The PDK used here is IHP SG13G2 with a modified .lib file: the timing, capacitance and power values were changed, while the .lef, .gds and wire RC files are unchanged. All results below are for the modified .lib, and differ from what the original PDK gives.

`config.mk`:
```
export PLATFORM = ihp-sg13g2
export DESIGN_NAME = inv_share_arbiter
export DESIGN_NICKNAME = d
export VERILOG_FILES = /design/src/rtl/inv_share_arbiter.sv
export SDC_FILE = /design/constraint.sdc
export NUM_CORES = 1
export LEC_CHECK = 0
export BUFFER_PORTS_ARGS = -buffer_cell sg13g2_buf_2
export CAP_MARGIN = 20
export CELL_PAD_IN_SITES_DETAIL_PLACEMENT = 1
export CELL_PAD_IN_SITES_GLOBAL_PLACEMENT = 2
export CORE_MARGIN = 20
export CORE_UTILIZATION = 30
export CTS_CLUSTER_DIAMETER = 60
export DETAILED_ROUTE_END_ITERATION = 16
export LIB_FILES = /design/modified/sg13g2_stdcell_typ_1p20V_25C.lib
export PLACE_DENSITY = 0.78
export RECOVER_POWER = 25
export REMOVE_ABC_BUFFERS = 1
export SKIP_CTS_REPAIR_TIMING = 1
export SYNTH_ARGS = -nofsm -noshare
export SYNTH_HDL_FRONTEND = slang
export SYNTH_SLANG_ARGS = --single-unit
export TNS_END_PERCENT = 1
```
`constraint.sdc`:
```
create_clock -name clk -period 0.9 [get_ports clk]
set_input_delay 0.045 -clock clk [delete_from_list [all_inputs] [get_ports clk]]
set_output_delay 0.045 -clock clk [all_outputs]
set_load 0.01 [all_outputs]
```
`src/rtl/inv_share_arbiter.sv`:
```
// inv_share_arbiter
//   Time-shares a single device inverter cell among NREQ requesters. An IDLE
//   arbiter picks a round-robin winner, drives the winner's bit onto the
//   device input, waits SETTLE_CYCLES edges, captures the device output and
//   reports it together with the winner index. A sticky error flag records
//   any capture that is not the exact complement of the driven bit.
//
// Ports
//   clk        in   clock, rising edge
//   rst        in   synchronous active-high reset
//   req        in   [NREQ]  request levels
//   bit_in     in   [NREQ]  per-requester bit to invert
//   gnt        out  [NREQ]  registered one-hot grant
//   dev_inp    out          registered drive to the device inverter input
//   dev_out    in           device inverter output
//   res_valid  out          one-cycle result strobe
//   res_bit    out          captured dev_out (held until next capture)
//   res_id     out  [IW]    requester served (held until next capture)
//   busy       out          transaction in flight
//   err        out          sticky device-fault flag
//   err_clr    in           clears err (a same-edge fault wins)
module inv_share_arbiter #(
  parameter  int NREQ          = 4,
  parameter  int SETTLE_CYCLES = 2,
  localparam int IW            = $clog2(NREQ),
  localparam int CW            = (SETTLE_CYCLES > 1) ? $clog2(SETTLE_CYCLES) : 1
) (
  input  logic            clk,
  input  logic            rst,
  input  logic [NREQ-1:0] req,
  input  logic [NREQ-1:0] bit_in,
  output logic [NREQ-1:0] gnt,
  output logic            dev_inp,
  input  logic            dev_out,
  output logic            res_valid,
  output logic            res_bit,
  output logic [IW-1:0]   res_id,
  output logic            busy,
  output logic            err,
  input  logic            err_clr
);

  typedef enum logic {IDLE = 1'b0, SETTLE = 1'b1} state_e;

  state_e            state_q, state_d;
  logic [CW-1:0]     cnt_q, cnt_d;
  logic [NREQ-1:0]   gnt_q, gnt_d;
  logic              dev_inp_q, dev_inp_d;
  logic [IW-1:0]     id_q, id_d;
  logic [IW-1:0]     ptr_q, ptr_d;
  logic              res_valid_q, res_valid_d;
  logic              res_bit_q, res_bit_d;
  logic [IW-1:0]     res_id_q, res_id_d;
  logic              err_q, err_d;

  // Round-robin search: first set request at or above ptr, wrapping.
  logic [IW-1:0] win;
  logic          found;
  logic [IW:0]   sum;
  logic [IW-1:0] idx;

  always_comb begin
    win   = '0;
    found = 1'b0;
    sum   = '0;
    idx   = '0;
    for (int i = 0; i < NREQ; i++) begin
      sum = {1'b0, ptr_q} + (IW+1)'(i);
      if (sum >= (IW+1)'(NREQ)) sum = sum - (IW+1)'(NREQ);
      idx = sum[IW-1:0];
      if (!found && req[idx]) begin
        found = 1'b1;
        win   = idx;
      end
    end
  end

  logic [IW-1:0] ptr_nxt;
  assign ptr_nxt = (id_q == IW'(NREQ-1)) ? '0 : id_q + 1'b1;

  logic err_set;

  always_comb begin
    state_d     = state_q;
    cnt_d       = cnt_q;
    gnt_d       = gnt_q;
    dev_inp_d   = dev_inp_q;
    id_d        = id_q;
    ptr_d       = ptr_q;
    res_valid_d = 1'b0;
    res_bit_d   = res_bit_q;
    res_id_d    = res_id_q;
    err_set     = 1'b0;
    unique case (state_q)
      IDLE: begin
        if (found) begin
          gnt_d      = '0;
          gnt_d[win] = 1'b1;
          dev_inp_d  = bit_in[win];
          id_d       = win;
          cnt_d      = CW'(SETTLE_CYCLES-1);
          state_d    = SETTLE;
        end
      end
      SETTLE: begin
        if (cnt_q != '0) begin
          cnt_d = cnt_q - 1'b1;
        end else begin
          res_bit_d   = dev_out;
          res_id_d    = id_q;
          res_valid_d = 1'b1;
          gnt_d       = '0;
          ptr_d       = ptr_nxt;
          state_d     = IDLE;
          // Case inequality so an undriven or x device output counts as a fault.
          err_set     = (dev_out !== ~dev_inp_q);
        end
      end
      default: state_d = IDLE;
    endcase
    // A fault on this edge overrides a simultaneous clear.
    err_d = err_set | (err_q & ~err_clr);
  end

  always_ff @(posedge clk) begin
    if (rst) begin
      state_q     <= IDLE;
      cnt_q       <= '0;
      gnt_q       <= '0;
      dev_inp_q   <= 1'b0;
      id_q        <= '0;
      ptr_q       <= '0;
      res_valid_q <= 1'b0;
      res_bit_q   <= 1'b0;
      res_id_q    <= '0;
      err_q       <= 1'b0;
    end else begin
      state_q     <= state_d;
      cnt_q       <= cnt_d;
      gnt_q       <= gnt_d;
      dev_inp_q   <= dev_inp_d;
      id_q        <= id_d;
      ptr_q       <= ptr_d;
      res_valid_q <= res_valid_d;
      res_bit_q   <= res_bit_d;
      res_id_q    <= res_id_d;
      err_q       <= err_d;
    end
  end

  assign gnt       = gnt_q;
  assign dev_inp   = dev_inp_q;
  assign res_valid = res_valid_q;
  assign res_bit   = res_bit_q;
  assign res_id    = res_id_q;
  assign busy      = (state_q == SETTLE);
  assign err       = err_q;

endmodule

```
`ihp-sg13g2_excerpts/config.mk`:
```
# Excerpt of ihp-sg13g2/config.mk
# A value set with ?= is a default, which the design's own settings replace.
export DONT_USE_CELLS += \
sg13g2_lgcp_1 \
sg13g2_sighold \
sg13g2_slgcp_1 \
sg13g2_dfrbp_2
export IO_PLACER_V ?= Metal2
export IO_PLACER_H ?= Metal3
export MIN_ROUTING_LAYER    ?= Metal2
export MAX_ROUTING_LAYER    ?= Metal5
```
`ihp-sg13g2_excerpts/tech.lef`:
```
# Excerpt of ihp-sg13g2/lef/sg13g2_tech.lef
LAYER Metal2
  TYPE ROUTING ;
  DIRECTION VERTICAL ;
  PITCH 0.48 ;
  WIDTH 0.20 ;
END Metal2
LAYER Metal3
  TYPE ROUTING ;
  DIRECTION HORIZONTAL ;
  PITCH 0.42 ;
  WIDTH 0.20 ;
END Metal3
LAYER Metal4
  TYPE ROUTING ;
  DIRECTION VERTICAL ;
  PITCH 0.48 ;
  WIDTH 0.20 ;
END Metal4
LAYER Metal5
  TYPE ROUTING ;
  DIRECTION HORIZONTAL ;
  PITCH 0.42 ;
  WIDTH 0.20 ;
END Metal5
# Excerpt of ihp-sg13g2/lef/sg13g2_stdcell.lef
SITE CoreSite
  CLASS CORE ;
  SIZE 0.48 BY 3.78 ;
END CoreSite
```
`ihp-sg13g2_excerpts/setRC.tcl`:
```
# Excerpt of ihp-sg13g2/setRC.tcl
# kohm/um and pF/um, for estimates until the routed wires are extracted.
set_layer_rc -layer Metal2 -resistance 2.53519E-03 -capacitance 1.69121E-04
set_layer_rc -layer Metal3 -resistance 1.54329E-03 -capacitance 1.82832E-04
set_layer_rc -layer Metal4 -resistance 6.31424E-04 -capacitance 1.66454E-04
set_layer_rc -layer Metal5 -resistance 6.84051E-04 -capacitance 8.57431E-05
set_wire_rc -signal -resistance 2.07259E-03 -capacitance 1.73072E-04
set_wire_rc -clock -resistance 2.48603E-03 -capacitance 1.44812E-04
```
`ihp-sg13g2_excerpts/modified/cells.lib`:
```
/* modified .lib: these are not the original PDK's values */
/* Excerpt of the modified library that the flow read. Cells: for some kinds of gate, the type with
   the most total area after synthesis (run 1). Some cells of the worst setup path after synthesis
   (run 1) are included. Delay tables are given for some arcs of that path, cut to the rows and
   columns near its slews and loads. Of an arc's conditions, only those that set its delay on the
   path are kept. The other tables are samples, cut to their first index points. Everything else is
   left out. */
/* /design/modified/sg13g2_stdcell_typ_1p20V_25C.lib (modified) */
library (sg13g2_stdcell_typ_1p20V_25C) {
  delay_model : table_lookup;
  capacitive_load_unit (1,pf);
  leakage_power_unit : "1pW";
  time_unit : "1ns";
  voltage_unit : "1V";
  nom_voltage : 1.2;
  power_lut_template (POWER_7x7ds1) {
    variable_1 : input_transition_time;
    variable_2 : total_output_net_capacitance;
  }
  lu_table_template (TIMING_DELAY_7x7ds1) {
    variable_1 : input_net_transition;
    variable_2 : total_output_net_capacitance;
  }
  power_lut_template (passive_POWER_7x1ds1) {
    variable_1 : input_transition_time;
  }
  cell (sg13g2_a21o_1) {
    area : 12.7008;
    pin (X) {
      direction : "output";
      function : "((A1*A2)+B1)";
      timing () {
        related_pin : "A1";
        timing_sense : positive_unate;
        timing_type : combinational;
        when : "!B1";
        cell_rise (TIMING_DELAY_7x7ds1) {
          index_1 ("0.0186, 0.0966");
          index_2 ("0.001, 0.0234, 0.039");
          values ( \
            "0.0702688, 0.13177, 0.170062", \
            "0.101479, 0.163089, 0.201362" \
          );
        }
      }
    }
    pin (A1) {
      direction : "input";
      capacitance : 0.0026904;
    }
    pin (A2) {
      direction : "input";
      capacitance : 0.00277927;
    }
    pin (B1) {
      direction : "input";
      capacitance : 0.00260531;
    }
  }
  cell (sg13g2_a21oi_1) {
    area : 9.072;
    cell_leakage_power : 228.954;
    pin (Y) {
      direction : "output";
      function : "!((A1*A2)+B1)";
      internal_power () {
        related_pin : "B1";
        rise_power (POWER_7x7ds1) {
          index_1 ("0.0186, 0.0966, 0.174");
          index_2 ("0.001, 0.0234, 0.039");
          values ( \
            "0.00238116, 0.00285625, 0.00281243", \
            "0.00231805, 0.00259201, 0.00264301", \
            "0.00248156, 0.00251073, 0.00257391" \
          );
        }
      }
    }
    pin (A1) {
      direction : "input";
      capacitance : 0.00298378;
    }
    pin (A2) {
      direction : "input";
      capacitance : 0.003019;
    }
    pin (B1) {
      direction : "input";
      capacitance : 0.00284951;
    }
  }
  cell (sg13g2_and2_2) {
    area : 10.8864;
    pin (X) {
      direction : "output";
      function : "(A*B)";
      timing () {
        related_pin : "A";
        timing_sense : positive_unate;
        timing_type : combinational;
        cell_fall (TIMING_DELAY_7x7ds1) {
          index_1 ("0.0186, 0.0966");
          index_2 ("0.001, 0.0468");
          values ( \
            "0.0913335, 0.175273", \
            "0.141312, 0.226634" \
          );
        }
      }
    }
    pin (A) {
      direction : "input";
      capacitance : 0.0026148;
    }
    pin (B) {
      direction : "input";
      capacitance : 0.00262982;
    }
  }
  cell (sg13g2_and4_1) {
    area : 14.5152;
    cell_leakage_power : 233.94;
    pin (X) {
      direction : "output";
      function : "(A*B*C*D)";
    }
    pin (A) {
      direction : "input";
      capacitance : 0.00244086;
    }
    pin (B) {
      direction : "input";
      capacitance : 0.00257066;
    }
    pin (C) {
      direction : "input";
      capacitance : 0.00256593;
    }
    pin (D) {
      direction : "input";
      capacitance : 0.00257412;
    }
  }
  cell (sg13g2_buf_1) {
    area : 7.2576;
    cell_leakage_power : 161.063;
    pin (X) {
      direction : "output";
      function : "A";
      timing () {
        related_pin : "A";
        timing_sense : positive_unate;
        timing_type : combinational;
        cell_rise (TIMING_DELAY_7x7ds1) {
          index_1 ("0.0186, 0.0966, 0.174");
          index_2 ("0.001, 0.0234");
          values ( \
            "0.057156, 0.132612", \
            "0.0954204, 0.171612", \
            "0.119356, 0.196396" \
          );
        }
      }
    }
    pin (A) {
      direction : "input";
      capacitance : 0.00226339;
    }
  }
  cell (sg13g2_dfrbpq_1) {
    area : 48.9888;
    cell_leakage_power : 750.459;
    pin (Q) {
      direction : "output";
      function : "IQ";
      timing () {
        related_pin : "CLK";
        timing_sense : non_unate;
        timing_type : rising_edge;
        cell_rise (TIMING_DELAY_7x7ds1) {
          index_1 ("0.0186, 0.0966, 0.174");
          index_2 ("0.001, 0.0234");
          values ( \
            "0.135991, 0.192754", \
            "0.168678, 0.225941", \
            "0.19101, 0.248168" \
          );
        }
      }
    }
    pin (CLK) {
      direction : "input";
      capacitance : 0.00254811;
      internal_power () {
        rise_power (passive_POWER_7x1ds1) {
          index_1 ("0.0186, 0.0966, 0.174");
          values ( \
            "0.0131457, 0.012686, 0.0127174" \
          );
        }
      }
    }
    pin (D) {
      direction : "input";
      capacitance : 0.00130605;
    }
    pin (RESET_B) {
      direction : "input";
      capacitance : 0.00467973;
    }
    ff (IQ,IQN) {
      clear : "RESET_B'";
      clocked_on : "CLK";
      next_state : "D";
    }
  }
  cell (sg13g2_inv_1) {
    area : 5.4432;
    cell_leakage_power : 137.347;
    pin (Y) {
      direction : "output";
      function : "!(A)";
      timing () {
        related_pin : "A";
        timing_sense : negative_unate;
        timing_type : combinational;
        cell_rise (TIMING_DELAY_7x7ds1) {
          index_1 ("0.0186, 0.0966");
          index_2 ("0.001, 0.0234");
          values ( \
            "0.0263228, 0.108668", \
            "0.0509868, 0.163045" \
          );
        }
      }
    }
    pin (A) {
      direction : "input";
      capacitance : 0.00240866;
    }
  }
  cell (sg13g2_nand3_1) {
    area : 9.072;
    cell_leakage_power : 141.239;
    pin (Y) {
      direction : "output";
      function : "!(A*B*C)";
      timing () {
        related_pin : "C";
        timing_sense : negative_unate;
        timing_type : combinational;
        cell_fall (TIMING_DELAY_7x7ds1) {
          index_1 ("0.0186, 0.0966");
          index_2 ("0.001, 0.0234");
          values ( \
            "0.0548651, 0.184812", \
            "0.0795772, 0.214812" \
          );
        }
      }
      internal_power () {
        related_pin : "C";
        rise_power (POWER_7x7ds1) {
          index_1 ("0.0186, 0.0966, 0.174");
          index_2 ("0.001, 0.0234, 0.039");
          values ( \
            "0.00305016, 0.00306562, 0.00301424", \
            "0.00277482, 0.00292725, 0.00291973", \
            "0.00285249, 0.0028541, 0.00289532" \
          );
        }
      }
    }
    pin (A) {
      direction : "input";
      capacitance : 0.00308135;
    }
    pin (B) {
      direction : "input";
      capacitance : 0.00322015;
    }
    pin (C) {
      direction : "input";
      capacitance : 0.00318771;
    }
  }
  cell (sg13g2_nor2_1) {
    area : 7.2576;
    cell_leakage_power : 133.507;
    pin (Y) {
      direction : "output";
      function : "!(A+B)";
      timing () {
        related_pin : "A";
        timing_sense : negative_unate;
        timing_type : combinational;
        cell_rise (TIMING_DELAY_7x7ds1) {
          index_1 ("0.0186, 0.0966");
          index_2 ("0.001, 0.0234");
          values ( \
            "0.0377531, 0.155625", \
            "0.0590495, 0.183636" \
          );
        }
      }
    }
    pin (A) {
      direction : "input";
      capacitance : 0.00346638;
    }
    pin (B) {
      direction : "input";
      capacitance : 0.00332773;
    }
  }
  cell (sg13g2_o21ai_1) {
    area : 9.072;
    cell_leakage_power : 216.554;
    pin (Y) {
      direction : "output";
      function : "!((A1+A2)*B1)";
      timing () {
        related_pin : "A1";
        timing_sense : negative_unate;
        timing_type : combinational;
        cell_rise (TIMING_DELAY_7x7ds1) {
          index_1 ("0.0186, 0.0966, 0.174");
          index_2 ("0.001, 0.0234, 0.039");
          values ( \
            "0.0915729, 0.306369, 0.453448", \
            "0.130627, 0.350764, 0.498231", \
            "0.156021, 0.388758, 0.536765" \
          );
        }
      }
    }
    pin (A1) {
      direction : "input";
      capacitance : 0.00343898;
    }
    pin (A2) {
      direction : "input";
      capacitance : 0.00340741;
    }
    pin (B1) {
      direction : "input";
      capacitance : 0.00327382;
    }
  }
  cell (sg13g2_or3_1) {
    area : 12.7008;
    pin (X) {
      direction : "output";
      function : "(A+B+C)";
      timing () {
        related_pin : "B";
        timing_sense : positive_unate;
        timing_type : combinational;
        cell_fall (TIMING_DELAY_7x7ds1) {
          index_1 ("0.0186, 0.0966");
          index_2 ("0.001, 0.0234, 0.039");
          values ( \
            "0.171663, 0.272146, 0.32285", \
            "0.209404, 0.310246, 0.361497" \
          );
        }
      }
    }
    pin (A) {
      direction : "input";
      capacitance : 0.00238669;
    }
    pin (B) {
      direction : "input";
      capacitance : 0.00232542;
    }
    pin (C) {
      direction : "input";
      capacitance : 0.00221083;
    }
  }
  cell (sg13g2_or4_2) {
    area : 16.3296;
    cell_leakage_power : 275.538;
    pin (X) {
      direction : "output";
      function : "(A+B+C+D)";
    }
    pin (A) {
      direction : "input";
      capacitance : 0.00236249;
    }
    pin (B) {
      direction : "input";
      capacitance : 0.00229552;
    }
    pin (C) {
      direction : "input";
      capacitance : 0.00226642;
    }
    pin (D) {
      direction : "input";
      capacitance : 0.00218782;
    }
  }
  cell (sg13g2_tiehi) {
    area : 7.2576;
    cell_leakage_power : 119.616;
    pin (L_HI) {
      direction : "output";
      function : "1";
    }
  }
  cell (sg13g2_xnor2_1) {
    area : 14.5152;
    cell_leakage_power : 245.406;
    pin (Y) {
      direction : "output";
      function : "!(A^B)";
      timing () {
        related_pin : "A";
        timing_sense : non_unate;
        timing_type : combinational;
        cell_rise (TIMING_DELAY_7x7ds1) {
          index_1 ("0.0186, 0.0966, 0.174");
          index_2 ("0.001, 0.0234, 0.039");
          values ( \
            "0.0614676, 0.210649, 0.312272", \
            "0.0925897, 0.246999, 0.349033", \
            "0.111923, 0.278395, 0.381311" \
          );
        }
      }
    }
    pin (A) {
      direction : "input";
      capacitance : 0.00652128;
    }
    pin (B) {
      direction : "input";
      capacitance : 0.00590244;
    }
  }
}
```
(results with the modified .lib)
Word level (Yosys, flattened, before mapping)

Cells that the tools add are included.

Register bits after elaboration: 16
Bits of input ports: 12
Output and inout bits: 11
Logic and storage cells: 87

Add/sub/neg operators: 9
Magnitude comparators: 10
Equality and inequality tests: 4
Muxes and demuxes: 37
Bitwise operators: 6
Reductions and logical operators: 11

Operator list:

| cell                | number |
|---|---|
| $mux 2              | 9 |
| $mux 1              | 17 |
| $lt 2x3->1 const B  | 5 |
| $bmux 1 s2          | 5 |
| $ge 3x3->1 const B  | 3 |
| $mux 4              | 2 |
| $pmux 4 s2          | 1 |
| $sub 2x1->2 const B | 4 |
| $add 2x2->3 const B | 2 |
| $reduce_and 2->1    | 3 |
| $logic_and 1x1->1   | 4 |
| $ne 2x2->1 const B  | 2 |
| $not 1->1           | 4 |
| $pmux 1 s2          | 2 |
| $add 2x1->3 const B | 1 |
| $ge 2x3->1 const B  | 1 |
| $logic_not 1->1     | 3 |
| $add 2x1->2 const B | 1 |
| $demux 1 s2         | 1 |
| $eq 2x2->1 const B  | 1 |
| $ge 2x1->1 const B  | 1 |
| $reduce_or 2->1     | 1 |
| $and 1x1->1         | 1 |
| $nex 1x1->1         | 1 |
| other kinds (2)     | 2 |

Longest topological paths before layout

Gate-level depths: netlist (run 1).

Word-level depth: 20
Mapped depth: 6
Depth with buffers taken out: 5

Worst setup path before layout (run 1)

No wires, ideal clock.

Path kind: flip-flop to flip-flop
Start: register ptr_q[1]
End: register gnt_q[0] (netlist: gnt[0])
Arrival time: 801 ps
Path slack: -9 ps
Stages on the path, launching flop included: 6
Clock period less this slack: 909 ps
Cells stage by stage: dfrbpq_1 a21o_1 nand3_1 and2_2 or3_1 a21oi_1

Cells in the longest elaborated chain, start to end: 20
Elaborated cells on any way between the ends: 46
Classes of those cells: add/sub (7); order compare (6); eq/ne (1); mux (24); reduce/logical (8)

RTL lines:

| item                                                 | line | text |
|---|---|---|
| from (decl)                                          | 50   | `logic [IW-1:0] ptr_q, ptr_d;` |
| from (signal assigned)                               | 143  | `ptr_q <= ptr_d;` |
| branches (longest 20 deep; another with $add 2x1->3) | -    |  |
| to (signal assigned)                                 | 140  | `gnt_q <= gnt_d;` |
| to (decl)                                            | 47   | `logic [NREQ-1:0] gnt_q, gnt_d;` |

Several ways; the timed one is not identified. The select of a mux whose other input is x is not followed.
A chain may end at the register's enable or synchronous reset.

Final worst setup path (run 1)

Ends and elaborated chain as after synthesis.

Cells and area after synthesis (run 1), for the excerpt's cell types

Cells by type:

| cell                          | number | area (sq um) |
|---|---|---|
| dfrbpq_1                      | 16     | 783.8 |
| a21oi_1                       | 10     | 90.7 |
| nand3_1                       | 10     | 90.7 |
| nor2_1                        | 9      | 65.3 |
| a21o_1                        | 4      | 50.8 |
| inv_1                         | 5      | 27.2 |
| buf_1                         | 3      | 21.8 |
| o21ai_1                       | 2      | 18.1 |
| or4_2                         | 1      | 16.3 |
| and4_1                        | 1      | 14.5 |
| xnor2_1                       | 1      | 14.5 |
| or3_1                         | 1      | 12.7 |
| and2_2                        | 1      | 10.9 |
| tiehi                         | 1      | 7.3 |
| types not in the excerpt (16) | 35     | 352.0 |
| all cells                     | 100    | 1576.7 |

Cell delays on the worst setup path before layout (run 1)

No wires, ideal clock.

Path kind: flip-flop to flip-flop
Clock arrival at the launching flip-flop: 0.0000 ns

Arcs:

| cell     | pins     | edge in and out | input slew (ns) | fanout | output load (pF) | arc delay (ns) | output arrival (ns) |
|---|---|---|---|---|---|---|---|
| dfrbpq_1 | CLK -> Q | rise -> rise    | 0.0000          | 8      | 0.0233           | 0.1845         | 0.1845 |
| a21o_1   | A1 -> X  | rise -> rise    | 0.0892          | 1      | 0.0033           | 0.1049         | 0.2894 |
| nand3_1  | C -> Y   | rise -> fall    | 0.0270          | 3      | 0.0084           | 0.1008         | 0.3902 |
| and2_2   | A -> X   | fall -> fall    | 0.0946          | 5      | 0.0139           | 0.1641         | 0.5543 |
| or3_1    | B -> X   | fall -> fall    | 0.0502          | 1      | 0.0030           | 0.1960         | 0.7503 |
| a21oi_1  | A1 -> Y  | fall -> rise    | 0.0463          | 1      | 0.0013           | 0.0503         | 0.8006 |

Arrival time: 0.8006 ns
Data required time: 0.7917 ns
Path slack: -0.0089 ns

(results with the modified .lib)
==> flow_metrics.py, run 1 <==
metrics = {
    "power_and_ir_drop": {
        "pwr-share-clk": 0.184,
        "ir_drop_mv": 13.0,
        "p_leak_uw": 0.337,
        "switching_share": 0.164,
        "combPwrFrac": 0.129,
        "seqPwrFrac": 0.687,
        "internal_power_uw": 1520,
        "powerDensity_nw_per_um2": 888,
        "p_sw_uw": 297,
    },
    "detailed_routing": {
        "drt_iter0_drc": 28,
        "routed-via-count": 798,
        "wl_per_cell_um": 21.1,
        "ant_nets": 0,
        "first_pass_iters": 4,
        "drt-total-wl_um": 3270,
        "drc": 0,
        "viasPerCell": 5.15,
    },
    "layout": {
        "drive_gt1_frac": 0.200,
        "filler_cell_count": 371,
        "final_util": 0.418,
        "fin_nets": 169,
        "seqCellArea_um2": 786,
        "multi_input_area_um2": 722,
        "n_antenna_cell": 0,
        "synthToLayoutAreaGrowth_pct": 29.8,
    },
    "global_route": {
        "grt_pass1_vias": 882,
        "grt_use_total": 0.0397,
        "gr-total-overflow": 0,
        "grt_first_pass_wirelength_um": 5410,
        "antenna_found_initial": 0,
        "grt_max_degree": 9,
    },
    "critical_path": {
        "required_ns": 1.00,
        "crit_fanout": 6,
        "reg2regPathDepth": 5,
        "critPathBufInv": 0,
        "crit_path_end_kind": "flop",
        "r2r_start": "ptr_q[1]",
        "max_stage_delay_ns": 0.21,
        "reg2reg_slack_ns": -0.04,
        "start_kind": "flop",
        "slowest_stage": "or3_1",
        "crit_type": "reg -> reg",
        "r2r-end": "gnt[0]",
        "crit_path_cell_trace": "a21o_1 -> nand3_1 -> and2_2 -> or3_1 -> a21oi_1",
        "worstPathArrival_ns": 1.04,
        "crit_family": "simple AND/OR/NAND/NOR gates",
    },
    "clock_network": {
        "cts_buffer_depth": 2,
        "cts_root_buf": "buf_4",
        "cts_max_level": 2,
        "numCtsBuffers": 5,
        "clk_pin_slew_ns": 0.04,
        "cts_tree": "done",
        "insertion_delay_ns": 0.21,
        "clock-sinks": 16,
    },
    "timing": {
        "setup_viol": 4,
        "holdWs_ns": 0.00823,
        "rsz0062_at_grt": "true",
        "drv_fanout": 0,
        "drv_slew": 0,
        "fmax_mhz": 1070,
        "fin_crit_ns": 0.936,
        "worst_slack_ns": -0.0358,
        "finalCritPeriodShare": 1.04,
        "tightest_slew_ns": 0.220,
        "maxSlewHeadroom": 0.912,
        "tns_ns": -0.0794,
        "finalHoldViolCount": 0,
        "skew_ns": 0.00408,
    },
    "floorplanning": {
        "die_y_um": 112,
        "die_w_um": 112,
        "core_um2": 4900,
        "design.die.area_um2": 12700,
        "num_rows": 18,
        "initial_core_util": 0.322,
        "ios": 23,
        "tapCellCount": 0,
    },
    "yosys": {
        "yosys.area_share.simple": 0.322,
        "syn_area_per_cell_um2": 15.8,
        "synth_top_flop_cell": "dfrbpq_1",
        "synthCells": 100,
        "synth_cell_types": 30,
        "synth.top_cell.area_share": 0.497,
        "synth-compound-area-share": 0.117,
        "synthMuxAreaShare": 0,
        "synth_xor_area_frac": 0.0184,
        "yosysTopAreaCell": "dfrbpq_1",
        "syn_area_um2": 1580,
        "ys_warn_count": 1,
        "yosysSeqAreaShare": 0.497,
        "ys_top_cells_by_area": "dfrbpq_1 50%, a21oi_1 5.8%, nand3_1 5.8%",
        "yosys_register_bits": 16,
        "synth_comb_area_leader": "simple AND/OR/NAND/NOR gates",
    },
    "run": {
        "maxCapViolCount": 0,
    },
    "outcome": {
        "outcome": "finished with violations",
        "violations": "setup timing",
    },
    "worst_hold_path": {
        "holdPathEnd": "gnt[2]",
        "whs_path_depth": 2,
        "holdCritPathClass": "in -> reg",
        "hold_start": "rst",
    },
    "placement": {
        "dpl.hpwl_um": 2730,
        "routabilityCongestion": 0.487,
        "port_buffers": 22,
    },
}
==> area by class of cell <==
| type | count | area share |
|---|---|---|
| multi-input cells | 74 | 0.353 |
| tie cells | 16 | 0.0567 |
| inverters | 5 | 0.0133 |
| repair buffers | 39 | 0.158 |
| flip-flops and latches | 16 | 0.384 |
| clock buffers | 5 | 0.0355 |
==> worst max-delay path by stage <==
stage,cells past startpoint,slack (ns),endpoint,startpoint
2_1_floorplan,5,-0.006,gnt[0],ptr_q[1]
3_3_place_gp,5,-0.05,gnt[0],ptr_q[1]
3_5_place_dp,5,-0.07,gnt[0],ptr_q[1]
4_1_cts,5,-0.08,gnt[0],ptr_q[1]
5_1_grt,4,-0.11,gnt[1],ptr_q[1]
6_report,5,-0.04,gnt[0],ptr_q[1]
==> metal layers <==
layer	vias to the layer above	routed length (µm)	part of all wire	track usage
Metal1	453	-	-	-
Metal2	339	1740	0.53	0.0971
Metal3	6	1510	0.46	0.0655
Metal4	0	15	0.0046	0
Metal5	-	0	0	0
==> through the flow <==
stage / cell area (µm²) / total power (µW) / setup slack [ns] / std cells
3_3_place_gp: 1980 / 1490 / -0.0461 / 150
3_5_place_dp: 1980 / 1500 / -0.0662 / 150
4_1_cts: 2050 / 1830 / -0.0832 / 155
2_1_floorplan: 1650 / 1400 / -0.00596 / 111
5_1_grt: 2050 / 1890 / -0.111 / 155
6_report: 2050 / 1820 / -0.0358 / 155
==> worst register-to-register path: cells and delay by family, from the launching register on <==
family	cells	stage delay [ns]
compound gates	2	0.16
flops	1	0.20
simple gates	3	0.47
==> cell usage in the layout, fill, tap and decap left out <==
cell type and n:
dfrbpq_2 1, or4_1 1, and4_1 1, nor2_1 9, a221oi_1 1, xor2_1 1, nand2_2 1, and2_2 1
buf_2 18, nand2b_2 1, o21ai_1 2, nand3b_1 2, or3_1 1, nor3_1 3, nor2b_1 3, nor2b_2 2
a21oi_1 10, a21o_1 4, nand2b_1 3, inv_1 5, nand2_1 10, a22oi_1 1, nand4_1 3, nor4_1 1
tiehi 16, nand3_1 10, buf_4 6, buf_1 20, or4_2 1, dfrbpq_1 15, or2_1 1, xnor2_1 1
==> power groups by stage <==
stage,Clock (µW),Sequential [µW],Combinational (µW)
final,334,1250,235
after global routing,371,1250,265
after CTS,347,1250,240
after detailed placement,0,1260,238
after global placement,0,1260,234
after floorplan,0,1260,134
==> synth_stat cells, types with 2 or more instances <==
library cell  number
dfrbpq_1          16
a21oi_1           10
nand2_1           10
nand3_1           10
nor2_1             9
inv_1              5
a21o_1             4
buf_1              3
nand2b_1           3
nand4_1            3
nor2b_1            3
nor3_1             3
nand3b_1           2
nor2b_2            2
o21ai_1            2
==> state kept, by name, summed over array words and instances, names as in the netlist <==
register / cells
busy: 1
res_valid: 1
id_q: 2
gnt: 4
ptr_q: 2
res_bit: 1
dev_inp: 1
res_id: 2
err: 1
cnt_q: 1
==> cells by family (layout without fill, tap and decap cells) <==
kind of cell,Yosys count,after routing
compound gates,18,18
xor+xnor,2,2
buf+inv,9,49
flops,16,16
other cells,1,16
simple gates,54,54
No activity file was read; power rests on OpenSTA's default activity.
==> run 2, diff against run 1 <==
- GPL_ROUTABILITY_DRIVEN: default -> 0
- RECOVER_POWER: 25 -> 50
(results with the modified .lib)
==> run 2 against run 1 <==
The run still ends with setup timing unresolved. Register-to-register slack is essentially flat. First-iteration DRC count unchanged. Via count up 0.13%. Utilization fell by 0.19 points. Cell area fell by 0.44%. Sequential power hardly changed. Non-clock buffer count stayed put. Critical endpoint unchanged. Highest routed layer unchanged.
==> flow_metrics.py, run 2 (synthesis results as in run 1) <==
metrics = {
    "floorplanning": {
        "die_w_um": 112,
        "die_y_um": 112,
        "core_um2": 4900,
        "initial_core_util": 0.322,
        "num_rows": 18,
        "design.die.area_um2": 12700,
        "tapCellCount": 0,
        "ios": 23,
    },
    "layout": {
        "drive_gt1_frac": 0.168,
        "largest_reg_flops": 4,
        "mostFrequentLayoutCells": "25 x buf_1, 16 x tiehi, 15 x dfrbpq_1",
        "synthToLayoutAreaGrowth_pct": 29.2,
        "fin_nets": 169,
        "n_antenna_cell": 0,
        "layout_commonest_cell": "buf_1",
    },
    "timing": {
        "fin_crit_ns": 0.936,
        "maxSlewHeadroom": 0.912,
        "finalCritPeriodShare": 1.04,
        "finalHoldViolCount": 0,
        "drv_fanout": 0,
        "setup_viol": 4,
        "worst_slack_ns": -0.0360,
        "rsz0062_at_grt": "true",
        "holdWs_ns": 0.00904,
        "fmax_mhz": 1070,
        "skew_ns": 0.00408,
        "tightest_slew_ns": 0.220,
        "drv_slew": 0,
        "tns_ns": -0.0766,
    },
    "global_route": {
        "grt_first_pass_wirelength_um": 5410,
        "grt_use_total": 0.0397,
        "grt_max_degree": 9,
        "antenna_found_initial": 0,
        "grt_pass1_vias": 882,
        "gr-total-overflow": 0,
    },
    "placement": {
        "dpl.hpwl_um": 2730,
        "dpl_worst_slack_ns": -0.0662,
        "port_buffers": 22,
    },
    "detailed_routing": {
        "first_pass_iters": 4,
        "drc": 0,
        "wl_per_cell_um": 21.1,
        "ant_nets": 0,
        "viasPerCell": 5.15,
        "drt_iter0_drc": 28,
        "drt-total-wl_um": 3280,
        "routed-via-count": 799,
    },
    "run": {
        "maxCapViolCount": 0,
    },
    "clock_network": {
        "numCtsBuffers": 5,
        "cts_max_level": 2,
        "insertion_delay_ns": 0.21,
        "clk_pin_slew_ns": 0.04,
        "cts_root_buf": "buf_4",
        "clock-sinks": 16,
        "cts_buffer_depth": 2,
        "cts_tree": "done",
    },
    "power_and_ir_drop": {
        "p_leak_uw": 0.337,
        "powerDensity_nw_per_um2": 890,
        "ir_drop_mv": 10.4,
        "p_total_uw": 1810,
    },
    "critical_path": {
        "worstPathArrival_ns": 1.04,
        "crit_path_end_kind": "flop",
        "required_ns": 1.00,
        "crit_fanout": 6,
        "crit_type": "reg -> reg",
        "start_kind": "flop",
    },
    "outcome": {
        "outcome": "finished with violations",
        "violations": "setup timing",
    },
    "worst_hold_path": {
        "holdCritPathClass": "in -> reg",
    },
}
[run 2: cell types whose count changed in the layout (fill, tap and decap cells not counted)]
cell	previous run	this run
buf_2	18	13
buf_1	20	25
[run 2: report_power, final]
group	internal (µW)	switching, µW	total [µW]
clock	184	149	334
sequential	1220	27.8	1250
combinational	112	120	232
total	1520	297	1810
[run 2: critical path, cell delays in order (launching register included)]
cell and delay (ns):
dfrbpq_2 0.20, a21o_1 0.10, nand3_1 0.09, and2_2 0.17
or3_1 0.21, a21oi_1 0.06
[run 2: layout make-up]
cell class                      count  area, µm²
Sequential cell                    16        786
Multi-Input combinational cell     74        722
Tie cell                           16        116
Clock buffer                        5       72.6
Inverter                            5       27.2
Timing Repair Buffer               39        314
Fill cell                         373       2860
[run 2: per-stage QoR]
stage / instance area, µm² / cells / util
2_1_floorplan: 1650 / 111 / -
3_3_place_gp: 1980 / 150 / 0.404
3_5_place_dp: 1980 / 150 / 0.404
4_1_cts: 2050 / 155 / 0.419
5_1_grt: 2040 / 155 / 0.416
6_report: 2040 / 155 / 0.416
[run 2: worst paths after layout]
kind | from | to | slack, ns | cells after the start
max | ptr_q[1] | gnt[0] | -0.04 | 5
max reg2reg | ptr_q[1] | gnt[0] | -0.04 | 5
min reg2reg | res_id[1] | res_id[1] | 0.26 | 2
min | rst | gnt[2] | 0.009 | 2
[run 2: routing by layer]
| layer | GRT usage | wire length (µm) | up-vias |
|---|---|---|---|
| Metal5 | 0 | 0 | - |
| Metal3 | 0.0655 | 1520 | 6 |
| Metal2 | 0.0971 | 1750 | 340 |
| Metal4 | 0 | 15 | 0 |
| Metal1 | - | - | 453 |
